$ cat src/rtl/hfrv_trace_pkg.sv
// Shared types, opcode constants and the writeback decode used by the retire tracer.
// A trace record is {pc, instr, rd, wdata, stamp, flags}, 135 bits, MSB first.
package hfrv_trace_pkg;

    localparam logic [6:0] OP_LUI    = 7'b0110111;
    localparam logic [6:0] OP_AUIPC  = 7'b0010111;
    localparam logic [6:0] OP_JAL    = 7'b1101111;
    localparam logic [6:0] OP_JALR   = 7'b1100111;
    localparam logic [6:0] OP_LOAD   = 7'b0000011;
    localparam logic [6:0] OP_OP_IMM = 7'b0010011;
    localparam logic [6:0] OP_OP     = 7'b0110011;
    localparam logic [6:0] OP_SYSTEM = 7'b1110011;

    localparam int FLAG_HAS_WB     = 0;
    localparam int FLAG_WB_MISSING = 1;

    typedef struct packed {
        logic [31:0] pc;
        logic [31:0] instr;
        logic [4:0]  rd;
        logic [31:0] wdata;
        logic [31:0] stamp;
        logic [1:0]  flags;
    } trace_rec_t;

    localparam int REC_W = $bits(trace_rec_t);

    typedef enum logic {
        IDLE    = 1'b0,
        WAIT_WB = 1'b1
    } tracer_state_t;

    // CSR instructions write rd only when funct3 is non-zero (ECALL/EBREAK do not).
    function automatic logic needs_wb(input logic [31:0] instr);
        logic writes;
        writes = 1'b0;
        case (instr[6:0])
            OP_LUI, OP_AUIPC, OP_JAL, OP_JALR,
            OP_LOAD, OP_OP_IMM, OP_OP: writes = 1'b1;
            OP_SYSTEM:                 writes = (instr[14:12] != 3'b000);
            default:                   writes = 1'b0;
        endcase
        return writes && (instr[11:7] != 5'd0);
    endfunction

endpackage

$ cat src/rtl/trace_fifo.sv
// Synchronous FIFO with a registered head output; push+pop is accepted while full.
// The head register always mirrors the oldest entry so the consumer sees it with no read latency.
module trace_fifo #(
    parameter int DEPTH = 16,
    parameter int WIDTH = 135
) (
    input  logic             clk,
    input  logic             reset,
    input  logic             push,
    input  logic [WIDTH-1:0] push_data,
    input  logic             pop,
    output logic [WIDTH-1:0] head,
    output logic             full,
    output logic             empty
);

    localparam int AW = $clog2(DEPTH);

    logic [WIDTH-1:0] mem [DEPTH];
    logic [AW-1:0]    wr_ptr_reg;
    logic [AW-1:0]    rd_ptr_reg;
    logic [AW-1:0]    rd_ptr_inc;
    logic [AW:0]      count_reg;
    logic [AW:0]      count_next;
    logic [WIDTH-1:0] head_reg;
    logic             do_push;
    logic             do_pop;

    assign empty      = (count_reg == '0);
    assign full       = (count_reg == (AW+1)'(DEPTH));
    assign do_pop     = pop && !empty;
    assign do_push    = push && (!full || do_pop);
    assign rd_ptr_inc = rd_ptr_reg + 1'b1;
    assign head       = head_reg;

    always_comb begin
        count_next = count_reg;
        case ({do_push, do_pop})
            2'b10:   count_next = count_reg + 1'b1;
            2'b01:   count_next = count_reg - 1'b1;
            default: count_next = count_reg;
        endcase
    end

    always_ff @(posedge clk) begin
        if (do_push) begin
            mem[wr_ptr_reg] <= push_data;
        end
    end

    always_ff @(posedge clk) begin
        if (!reset) begin
            wr_ptr_reg <= '0;
            rd_ptr_reg <= '0;
            count_reg  <= '0;
            head_reg   <= '0;
        end else begin
            count_reg <= count_next;
            if (do_push) begin
                wr_ptr_reg <= wr_ptr_reg + 1'b1;
            end
            if (do_pop) begin
                rd_ptr_reg <= rd_ptr_inc;
                // Next head comes from storage, or straight from the bypassed push when we drain to one.
                if (count_reg > (AW+1)'(1)) begin
                    head_reg <= mem[rd_ptr_inc];
                end else if (do_push) begin
                    head_reg <= push_data;
                end else begin
                    head_reg <= '0;
                end
            end else if (empty && do_push) begin
                head_reg <= push_data;
            end
        end
    end

endmodule

$ cat src/rtl/retire_tracer.sv
// Pairs retired instructions with their register writeback, stamps them with a cycle count,
// and queues the records on a valid/ready stream for the verification monitor.
module retire_tracer
    import hfrv_trace_pkg::*;
#(
    parameter int DEPTH      = 16,
    parameter int WB_TIMEOUT = 8
) (
    input  logic         clk,
    input  logic         reset,
    input  logic         ret_valid,
    input  logic [31:0]  ret_pc,
    input  logic [31:0]  ret_instr,
    input  logic         wb_en,
    input  logic [4:0]   wb_rd,
    input  logic [31:0]  wb_data,
    output logic         rec_valid,
    input  logic         rec_ready,
    output logic [134:0] rec_data,
    output logic         overflow,
    output logic [15:0]  drop_count
);

    localparam int TW = $clog2(WB_TIMEOUT + 1);

    tracer_state_t state_reg;
    tracer_state_t state_next;

    logic [31:0] stamp_reg;
    trace_rec_t  pend_reg;
    logic [TW-1:0] timer_reg;
    trace_rec_t  skid_reg;
    logic        skid_valid_reg;
    logic        overflow_reg;
    logic [15:0] drop_reg;

    logic [4:0]  ret_rd;
    logic        ret_needs;
    logic        wb_hit_pend;
    logic        wb_hit_ret;
    logic        in_wait;
    logic        close_pend;
    logic        imm_push;
    logic        open_new;
    logic        push_req;
    logic        to_skid;
    logic        pop;
    logic        drop;
    logic        fifo_full;
    logic        fifo_empty;
    logic [REC_W-1:0] fifo_head;

    trace_rec_t  ret_base;
    trace_rec_t  imm_rec;
    trace_rec_t  open_rec;
    trace_rec_t  close_rec;
    trace_rec_t  push_rec;

    assign ret_rd      = ret_instr[11:7];
    assign ret_needs   = needs_wb(ret_instr);
    assign wb_hit_pend = wb_en && (wb_rd == pend_reg.rd);
    assign wb_hit_ret  = wb_en && (wb_rd == ret_rd);
    assign in_wait     = (state_reg == WAIT_WB);

    // Any retire while waiting closes the pending record, matched or not.
    assign close_pend = in_wait && (wb_hit_pend || ret_valid || (timer_reg == TW'(1)));
    assign imm_push   = ret_valid && (!ret_needs || wb_hit_ret);
    assign open_new   = ret_valid && ret_needs && !wb_hit_ret;

    // Only one push per cycle: skid first, then the closing record, then the new retire.
    assign push_req = skid_valid_reg || close_pend || imm_push;
    assign to_skid  = imm_push && (skid_valid_reg || close_pend);
    assign pop      = rec_valid && rec_ready;
    assign drop     = push_req && fifo_full && !pop;

    always_comb begin
        ret_base       = '0;
        ret_base.pc    = ret_pc;
        ret_base.instr = ret_instr;
        ret_base.stamp = stamp_reg;

        open_rec    = ret_base;
        open_rec.rd = ret_rd;

        imm_rec = ret_base;
        if (ret_needs) begin
            imm_rec.rd                 = ret_rd;
            imm_rec.wdata              = wb_data;
            imm_rec.flags[FLAG_HAS_WB] = 1'b1;
        end

        close_rec       = pend_reg;
        close_rec.wdata = '0;
        close_rec.flags = '0;
        if (wb_hit_pend) begin
            close_rec.wdata              = wb_data;
            close_rec.flags[FLAG_HAS_WB] = 1'b1;
        end else begin
            close_rec.flags[FLAG_WB_MISSING] = 1'b1;
        end

        push_rec = imm_rec;
        if (skid_valid_reg) begin
            push_rec = skid_reg;
        end else if (close_pend) begin
            push_rec = close_rec;
        end
    end

    always_comb begin
        state_next = state_reg;
        if (open_new) begin
            state_next = WAIT_WB;
        end else if (close_pend) begin
            state_next = IDLE;
        end
    end

    always_ff @(posedge clk) begin
        if (!reset) begin
            state_reg <= IDLE;
        end else begin
            state_reg <= state_next;
        end
    end

    always_ff @(posedge clk) begin
        if (!reset) begin
            stamp_reg      <= '0;
            pend_reg       <= '0;
            timer_reg      <= '0;
            skid_reg       <= '0;
            skid_valid_reg <= 1'b0;
            overflow_reg   <= 1'b0;
            drop_reg       <= '0;
        end else begin
            stamp_reg <= stamp_reg + 1'b1;
            if (open_new) begin
                pend_reg  <= open_rec;
                timer_reg <= TW'(WB_TIMEOUT);
            end else if (in_wait) begin
                timer_reg <= timer_reg - 1'b1;
            end
            skid_valid_reg <= to_skid;
            if (to_skid) begin
                skid_reg <= imm_rec;
            end
            if (drop) begin
                overflow_reg <= 1'b1;
                if (drop_reg != 16'hFFFF) begin
                    drop_reg <= drop_reg + 1'b1;
                end
            end
        end
    end

    trace_fifo #(
        .DEPTH (DEPTH),
        .WIDTH (REC_W)
    ) u_fifo (
        .clk       (clk),
        .reset     (reset),
        .push      (push_req),
        .push_data (push_rec),
        .pop       (pop),
        .head      (fifo_head),
        .full      (fifo_full),
        .empty     (fifo_empty)
    );

    assign rec_valid  = !fifo_empty;
    assign rec_data   = fifo_head;
    assign overflow   = overflow_reg;
    assign drop_count = drop_reg;

endmodule

$ cat config.mk
export PLATFORM = ihp-sg13g2
export DESIGN_NAME = retire_tracer
export DESIGN_NICKNAME = d
export VERILOG_FILES = /design/src/rtl/hfrv_trace_pkg.sv /design/src/rtl/trace_fifo.sv /design/src/rtl/retire_tracer.sv
export SDC_FILE = /design/constraint.sdc
export NUM_CORES = 2
export LEC_CHECK = 0
export ABC_AREA = 1
export ABC_CLOCK_PERIOD_IN_PS = 5500
export BUFFER_PORTS_ARGS = -buffer_cell sg13g2_buf_2
export CORE_AREA = 20 20 616 619
export DETAILED_ROUTE_END_ITERATION = 10
export DIE_AREA = 0 0 636 639
export GPL_TIMING_DRIVEN = 0
export PLACE_DENSITY = 0.88
export SLEW_MARGIN = 20
export SYNTH_ARGS = -nofsm -noshare
export SYNTH_HDL_FRONTEND = slang
export SYNTH_SLANG_ARGS = --single-unit
$ cat constraint.sdc
create_clock -name clk -period 5.5 [get_ports clk]
set_input_delay 0.275 -clock clk [delete_from_list [all_inputs] [get_ports clk]]
set_output_delay 0.275 -clock clk [all_outputs]
set_load 0.03 [all_outputs]
== Yosys cells after proc, flatten, opt, wreduce, memory -nomap -nowiden ==
Memory sizes are Yosys's and may differ from the RTL's.
Index checks and enable logic that the tools add are counted.

* Bits of input ports: 106
* RAM bits: 2,160
* Bits in registers: 438
* Word-level logic and storage cells: 100
* Output and inout port bits: 153
* Memories: 1

{| class="wikitable"
|+ Memories
! name !! depth !! bits a word !! rd ports !! clocked after Yosys merged registers in !! write ports !! line !! RTL
|-
| u_fifo.mem || 16 || 135 || 1 || 0 || 1 || trace_fifo.sv:19 || <nowiki>logic [WIDTH-1:0] mem [DEPTH];</nowiki>
|}

* $add $sub $neg: 7
* Bitwise operators: 1
* Equality and inequality tests: 15
* Muxes and demuxes: 19
* $lt $le $gt $ge: 1
* Reduce and logical (&&, ||, !) cells: 35

{| class="wikitable"
|+ Operators by type and width
! operator !! number
|-
| $mux W135 || 6
|-
| $mux W37 || 1
|-
| $add A32 B1 Y32 const B || 1
|-
| $mux W32 || 1
|-
| $eq A7 B7 Y1 const B || 3
|-
| $add A16 B1 Y16 const B || 1
|-
| $ne A16 B16 Y1 const B || 1
|-
| $eq A7 B5 Y1 const B || 2
|-
| $eq A7 B6 Y1 const B || 2
|-
| $logic_and A1 B1 Y1 || 14
|-
| $eq A5 B5 Y1 || 2
|-
| $pmux W5 S2 || 1
|-
| $add A4 B1 Y4 const B || 2
|-
| $mux W4 || 2
|-
| $reduce_bool A2 Y1 || 4
|-
| $eq A7 B2 Y1 const B || 1
|-
| $mux W1 || 7
|-
| $reduce_or A7 Y1 || 1
|-
| $logic_or A1 B1 Y1 || 6
|-
| $add A5 B1 Y5 const B || 1
|-
| $eq A5 B5 Y1 const B || 1
|-
| $gt A5 B1 Y1 const B || 1
|-
| $logic_not A1 Y1 || 5
|-
| $logic_not A5 Y1 || 1
|-
| other kinds (11) || 11
|}

== Longest topological paths before layout ==
* Depth in word-level cells: 12
* Mapped depth: 23
* Depth with buffers taken out: 19

== Hierarchy ==
A second synthesis with hierarchy kept.

* Cells, all modules: 15,231
* Area total of the unflattened synthesis: 240,267.0 um^2

{| class="wikitable"
|+ By module, submodules not included
! module !! times used !! area each (um^2) !! cells an instance !! sequential area each (um^2)
|-
| trace_fifo || 1 || 214,012.1 || 13,432 || 113,066.2
|-
| retire_tracer || 1 || 26,254.9 || 1,799 || 13,961.8
|}

== Worst setup path after synthesis ==
OpenSTA, ideal clock, no wires.

* Path kind: register -> register
* From: reg stamp_reg[0]
* To: reg stamp_reg[31]
* Period minus slack after synthesis: 2,249 ps
* Path slack: 3,251 ps
* Required time: 5,380 ps
* Cell stages (with the launch flop): 22
* Library setup time: 120 ps
* Path buffers: 6
* Data arrival time: 2,129 ps
* Cells stage by stage: dfrbpq_1 -> buf_8 -> nand2_2 -> nor3_2 -> nand4_1 -> buf_4 -> nor3_2 -> nand4_1 -> buf_4 -> nor3_2 -> nand4_1 -> buf_4 -> nor3_2 -> nand4_1 -> buf_4 -> nor3_2 -> nand3_1 -> buf_4 -> nor3_2 -> nand2_2 -> nand2_2 -> nor2b_2

* Word-level cells in the longest chain between the ends: 1

{| class="wikitable"
|+ RTL lines
! what !! line !! RTL
|-
| from (decl) || retire_tracer.sv:29 || <nowiki>logic [31:0] stamp_reg;</nowiki>
|-
| from (signal assigned) || retire_tracer.sv:137 || <nowiki>stamp_reg <= stamp_reg + 1'b1;</nowiki>
|-
| $add A32 B1 Y32 || retire_tracer.sv:137 ||
|}

Every way passes these cells.
A chain may end at the register's enable or synchronous reset.

== Final worst setup path ==
* From: reg u_fifo.rd_ptr_reg[3]
* To: reg u_fifo.head_reg[76], in the netlist u_fifo.head[76]

* Word-level cells in the longest chain between the ends: 4

{| class="wikitable"
|+ RTL lines
! what !! line !! RTL
|-
| from (decl) || trace_fifo.sv:21 || <nowiki>logic [AW-1:0] rd_ptr_reg;</nowiki>
|-
| from (signal assigned) || trace_fifo.sv:63 || <nowiki>rd_ptr_reg <= rd_ptr_inc;</nowiki>
|-
| $add A4 B1 Y4 || trace_fifo.sv:33 || <nowiki>assign rd_ptr_inc = rd_ptr_reg + 1'b1;</nowiki>
|-
| $mem_v2 Z16 W135 || - ||
|-
| $mux W135 || trace_fifo.sv:65 || <nowiki>if (count_reg > (AW+1)'(1)) begin</nowiki>
|-
| $mux W135 || trace_fifo.sv:62 || <nowiki>if (do_pop) begin</nowiki>
|-
| to (signal assigned) || trace_fifo.sv:66 || <nowiki>head_reg <= mem[rd_ptr_inc];</nowiki>
|-
| to (signal assigned) || trace_fifo.sv:68 || <nowiki>head_reg <= push_data;</nowiki>
|-
| to (signal assigned) || trace_fifo.sv:73 || <nowiki>head_reg <= push_data;</nowiki>
|-
| to (decl) || trace_fifo.sv:25 || <nowiki>logic [WIDTH-1:0] head_reg;</nowiki>
|}

Every way passes these cells.

==> metrics.cfg <==
[status]
status=finished with violations
violations=design-rule violations, max-fanout violations, negative setup slack

[critical_path]
r2r-start=u_fifo.rd_ptr_reg[3]
required_ns=5.90
cp_common_cell=buf_1
r2r_end=u_fifo.head[76]
reg2reg_depth=17
cp_num_buf_inv=11
end_kind=register
crit_end=u_fifo.head[76]
path_max_fanout=8
critPathMaxStageDelay_ns=0.73
r2r_slack_ns=-0.12
worstSetupStartpoint=u_fifo.rd_ptr_reg[3]
arrival_ns=6.03
cp_cell_sequence=buf_1 -> buf_1 -> inv_1 -> buf_1 -> xnor2_1 -> inv_1 -> buf_1 -> buf_1 -> buf_1 -> buf_1 -> buf_1 -> buf_1 -> nand2_1 -> nand2_1 -> o21ai_1 -> a21oi_1 -> nor2_1
worstSetupPathType=register to register
slowest_stage=buf_1
path_delay_family=buffers and inverters
start_kind=register
path_depth=17

[pwr]
p_clk_frac=0.321
p_comb_frac=0.166
power_frac_seq=0.513
cellLeakagePower_nw=7884
p_int_mw=39.88
ir_worst_vdd_v=0.006363
finalPower_mw=53.59
switching_share=0.2556
p_switching_mw=13.70
p_per_area_mw_per_mm2=205.2

[sta]
max_freq_mhz=177.8
final-hold-violation-count=0
rsz0062_at_grt=false
slew_headroom=0.3437
setup_tns_ns=-0.3173
drv_fanout=11
fin_crit_sh=1.023
finClkSkew_ns=0.06320
tightest_slew_ns=1.646
finalMaxSlewViolations=0
whs_ns=0.1907
min_period_ns=5.625
setup_viol=6
fin_ws_ns=-0.1247

[job]
maxCapViolCount=0

[clocking]
clock_sinks=2593
clk_path_buf_depth=4
cts_resized=0
clock_latency_ns=0.54
h-tree-depth=6
cts_tree=built
cts_root_buf=buf_16
cts-buffers-inserted=406
clk_pin_slew_ns=0.03

[die]
dieHeight_um=639
nWellTaps=0
die_area_mm2=0.4064
ios=259
row_count=157
core_area_mm2=0.3535
initial_core_util=0.6009
die_x_um=636

[route]
via_count=120400
route.antenna.remaining_nets=0
metal2_length_um=277000
first_pass_iters=11
drtIter0Drc=22090
wl_metal4_um=204800
routed_wl_um=897400
drc=25
wl_metal3_um=336900
wl_per_cell_um=58.89
routed_via_density=7.899

[final_layout]
final_nets=15290
utilization=0.7388
fin_area_mm2=0.2612
drive_above_1_share=0.05724
instances_no_fill=15240
largest_register_ffs=2160
fill_cells=12890
areaGrowthSynthToFinish_pct=22.95

[min_path]
worstHoldPathType=input pin to register

[place]
dp_hpwl_um=660600
port_buffers=252
dpl_cell_area_mm2=0.2402
place.gp.congestion=0.6817
dp_cells=14680
pre_cts_ws_ns=0.6410

[grt]
grt_first_pass_wirelength_um=1154000
antenna_found_initial=19
grt_usage=0.2712
grt_overflow=0
grt_max_degree=17
grt_pass1_vias=105700

[synthesis]
yosys.area.top_type_share=0.5981
yosysSeqAreaShare=0.5981
yosysWarnings=1
synth_area_leaders=dfrbpq_1, mux2_1, o21ai_1
syn_inst=10910
ys.flop_type=dfrbpq_1
avgSynthCellArea_um2=19.47
synth_common_cells=dfrbpq_1, mux2_1, o21ai_1
ys_types=30
synth_most_common_cell=dfrbpq_1
ys_seq_elements=2593
synth.largest_area_cell=dfrbpq_1
synth_area_mm2=0.2124

-- worst min-delay path, delay by kind of cell --
kind | cells | cell delay, ns
buffers and inverters | 2 | 0.28
AND/OR/NAND/NOR | 1 | 0.09
-- placed cells by master, fill, tap and decap left out, drive strengths merged, types with 52 or more instances in the layout --
| cell type | netlist | final |
|---|---|---|
| nand3 | 354 | 354 |
| and2 | 57 | 57 |
| a21oi | 696 | 696 |
| o21ai | 1355 | 1355 |
| dfrbpq | 2593 | 2593 |
| nor2 | 315 | 315 |
| inv | 292 | 293 |
| nand4 | 122 | 122 |
| buf | 1200 | 2797 |
| tiehi | 1 | 2593 |
| a22oi | 938 | 938 |
| dlygate4sd3 | 0 | 97 |
| nand2 | 1290 | 1290 |
| mux2 | 1487 | 1487 |
| nor3 | 77 | 77 |
| nand2b | 52 | 52 |
-- final cells by class --
class | instances | area [µm²] | share of cell area
Clock inverter | 1 | 5.443 | 0.00002084
Tie cell | 2593 | 18820 | 0.07206
Multi-Input combinational cell | 6825 | 74700 | 0.2860
Sequential cell | 2593 | 127000 | 0.4864
Inverter | 292 | 1589 | 0.006086
Clock buffer | 422 | 19140 | 0.07330
Buffer | 1200 | 9088 | 0.03480
Timing Repair Buffer | 1272 | 10570 | 0.04047
Antenna cell | 40 | 217.7 | 0.0008337
-- layer usage --
metal,GRT usage,share of wire
Metal2,0.4888,0.31
Metal3,0.3912,0.38
Metal4,0.1616,0.23
Metal5,0.06159,0.088
-- repair_timing --
| action | 4_1_cts | 5_1_grt |
|---|---|---|
| endpoints found under the hold margin | 159 | 0 |
| setup buffers | 0 | 0 |
| setup endpoints to repair | 0 | 0 |
| hold buffers | 97 | 0 |
-- power by group through the flow --
| stage | logic (mW) | registers, mW | clock network (mW) |
|---|---|---|---|
| floorplan | 2.73 | 27.7 | 0 |
| global placement | 6.85 | 27.6 | 0 |
| detailed placement | 7.77 | 27.7 | 0 |
| CTS | 7.97 | 27.5 | 16.8 |
| global route | 8.36 | 27.6 | 17.4 |
| finish | 8.89 | 27.5 | 17.2 |
-- logic make-up after synthesis --
group	share of synthesized area
xor+xnor	0.0004101
compound gates	0.1375
buf+inv	0.05028
flops	0.5981
other cells	0.00003417
simple gates	0.08658
mux	0.1270
-- worst min-delay path by stage --
stage | start | end | slack, ns | cells after the start
4_1_cts | reset | skid_valid_reg | 0.09 | 3
3_5_place_dp | u_fifo.mem[2][41] | u_fifo.mem[2][41] | 0.28 | 2
2_1_floorplan | u_fifo.mem[12][39] | u_fifo.mem[12][39] | 0.27 | 2
5_1_grt | reset | skid_valid_reg | 0.09 | 3
6_report | reset | skid_valid_reg | 0.19 | 3
3_3_place_gp | u_fifo.mem[4][64] | u_fifo.mem[4][64] | 0.28 | 2
Note: power is estimated with default switching activity, not from simulation.
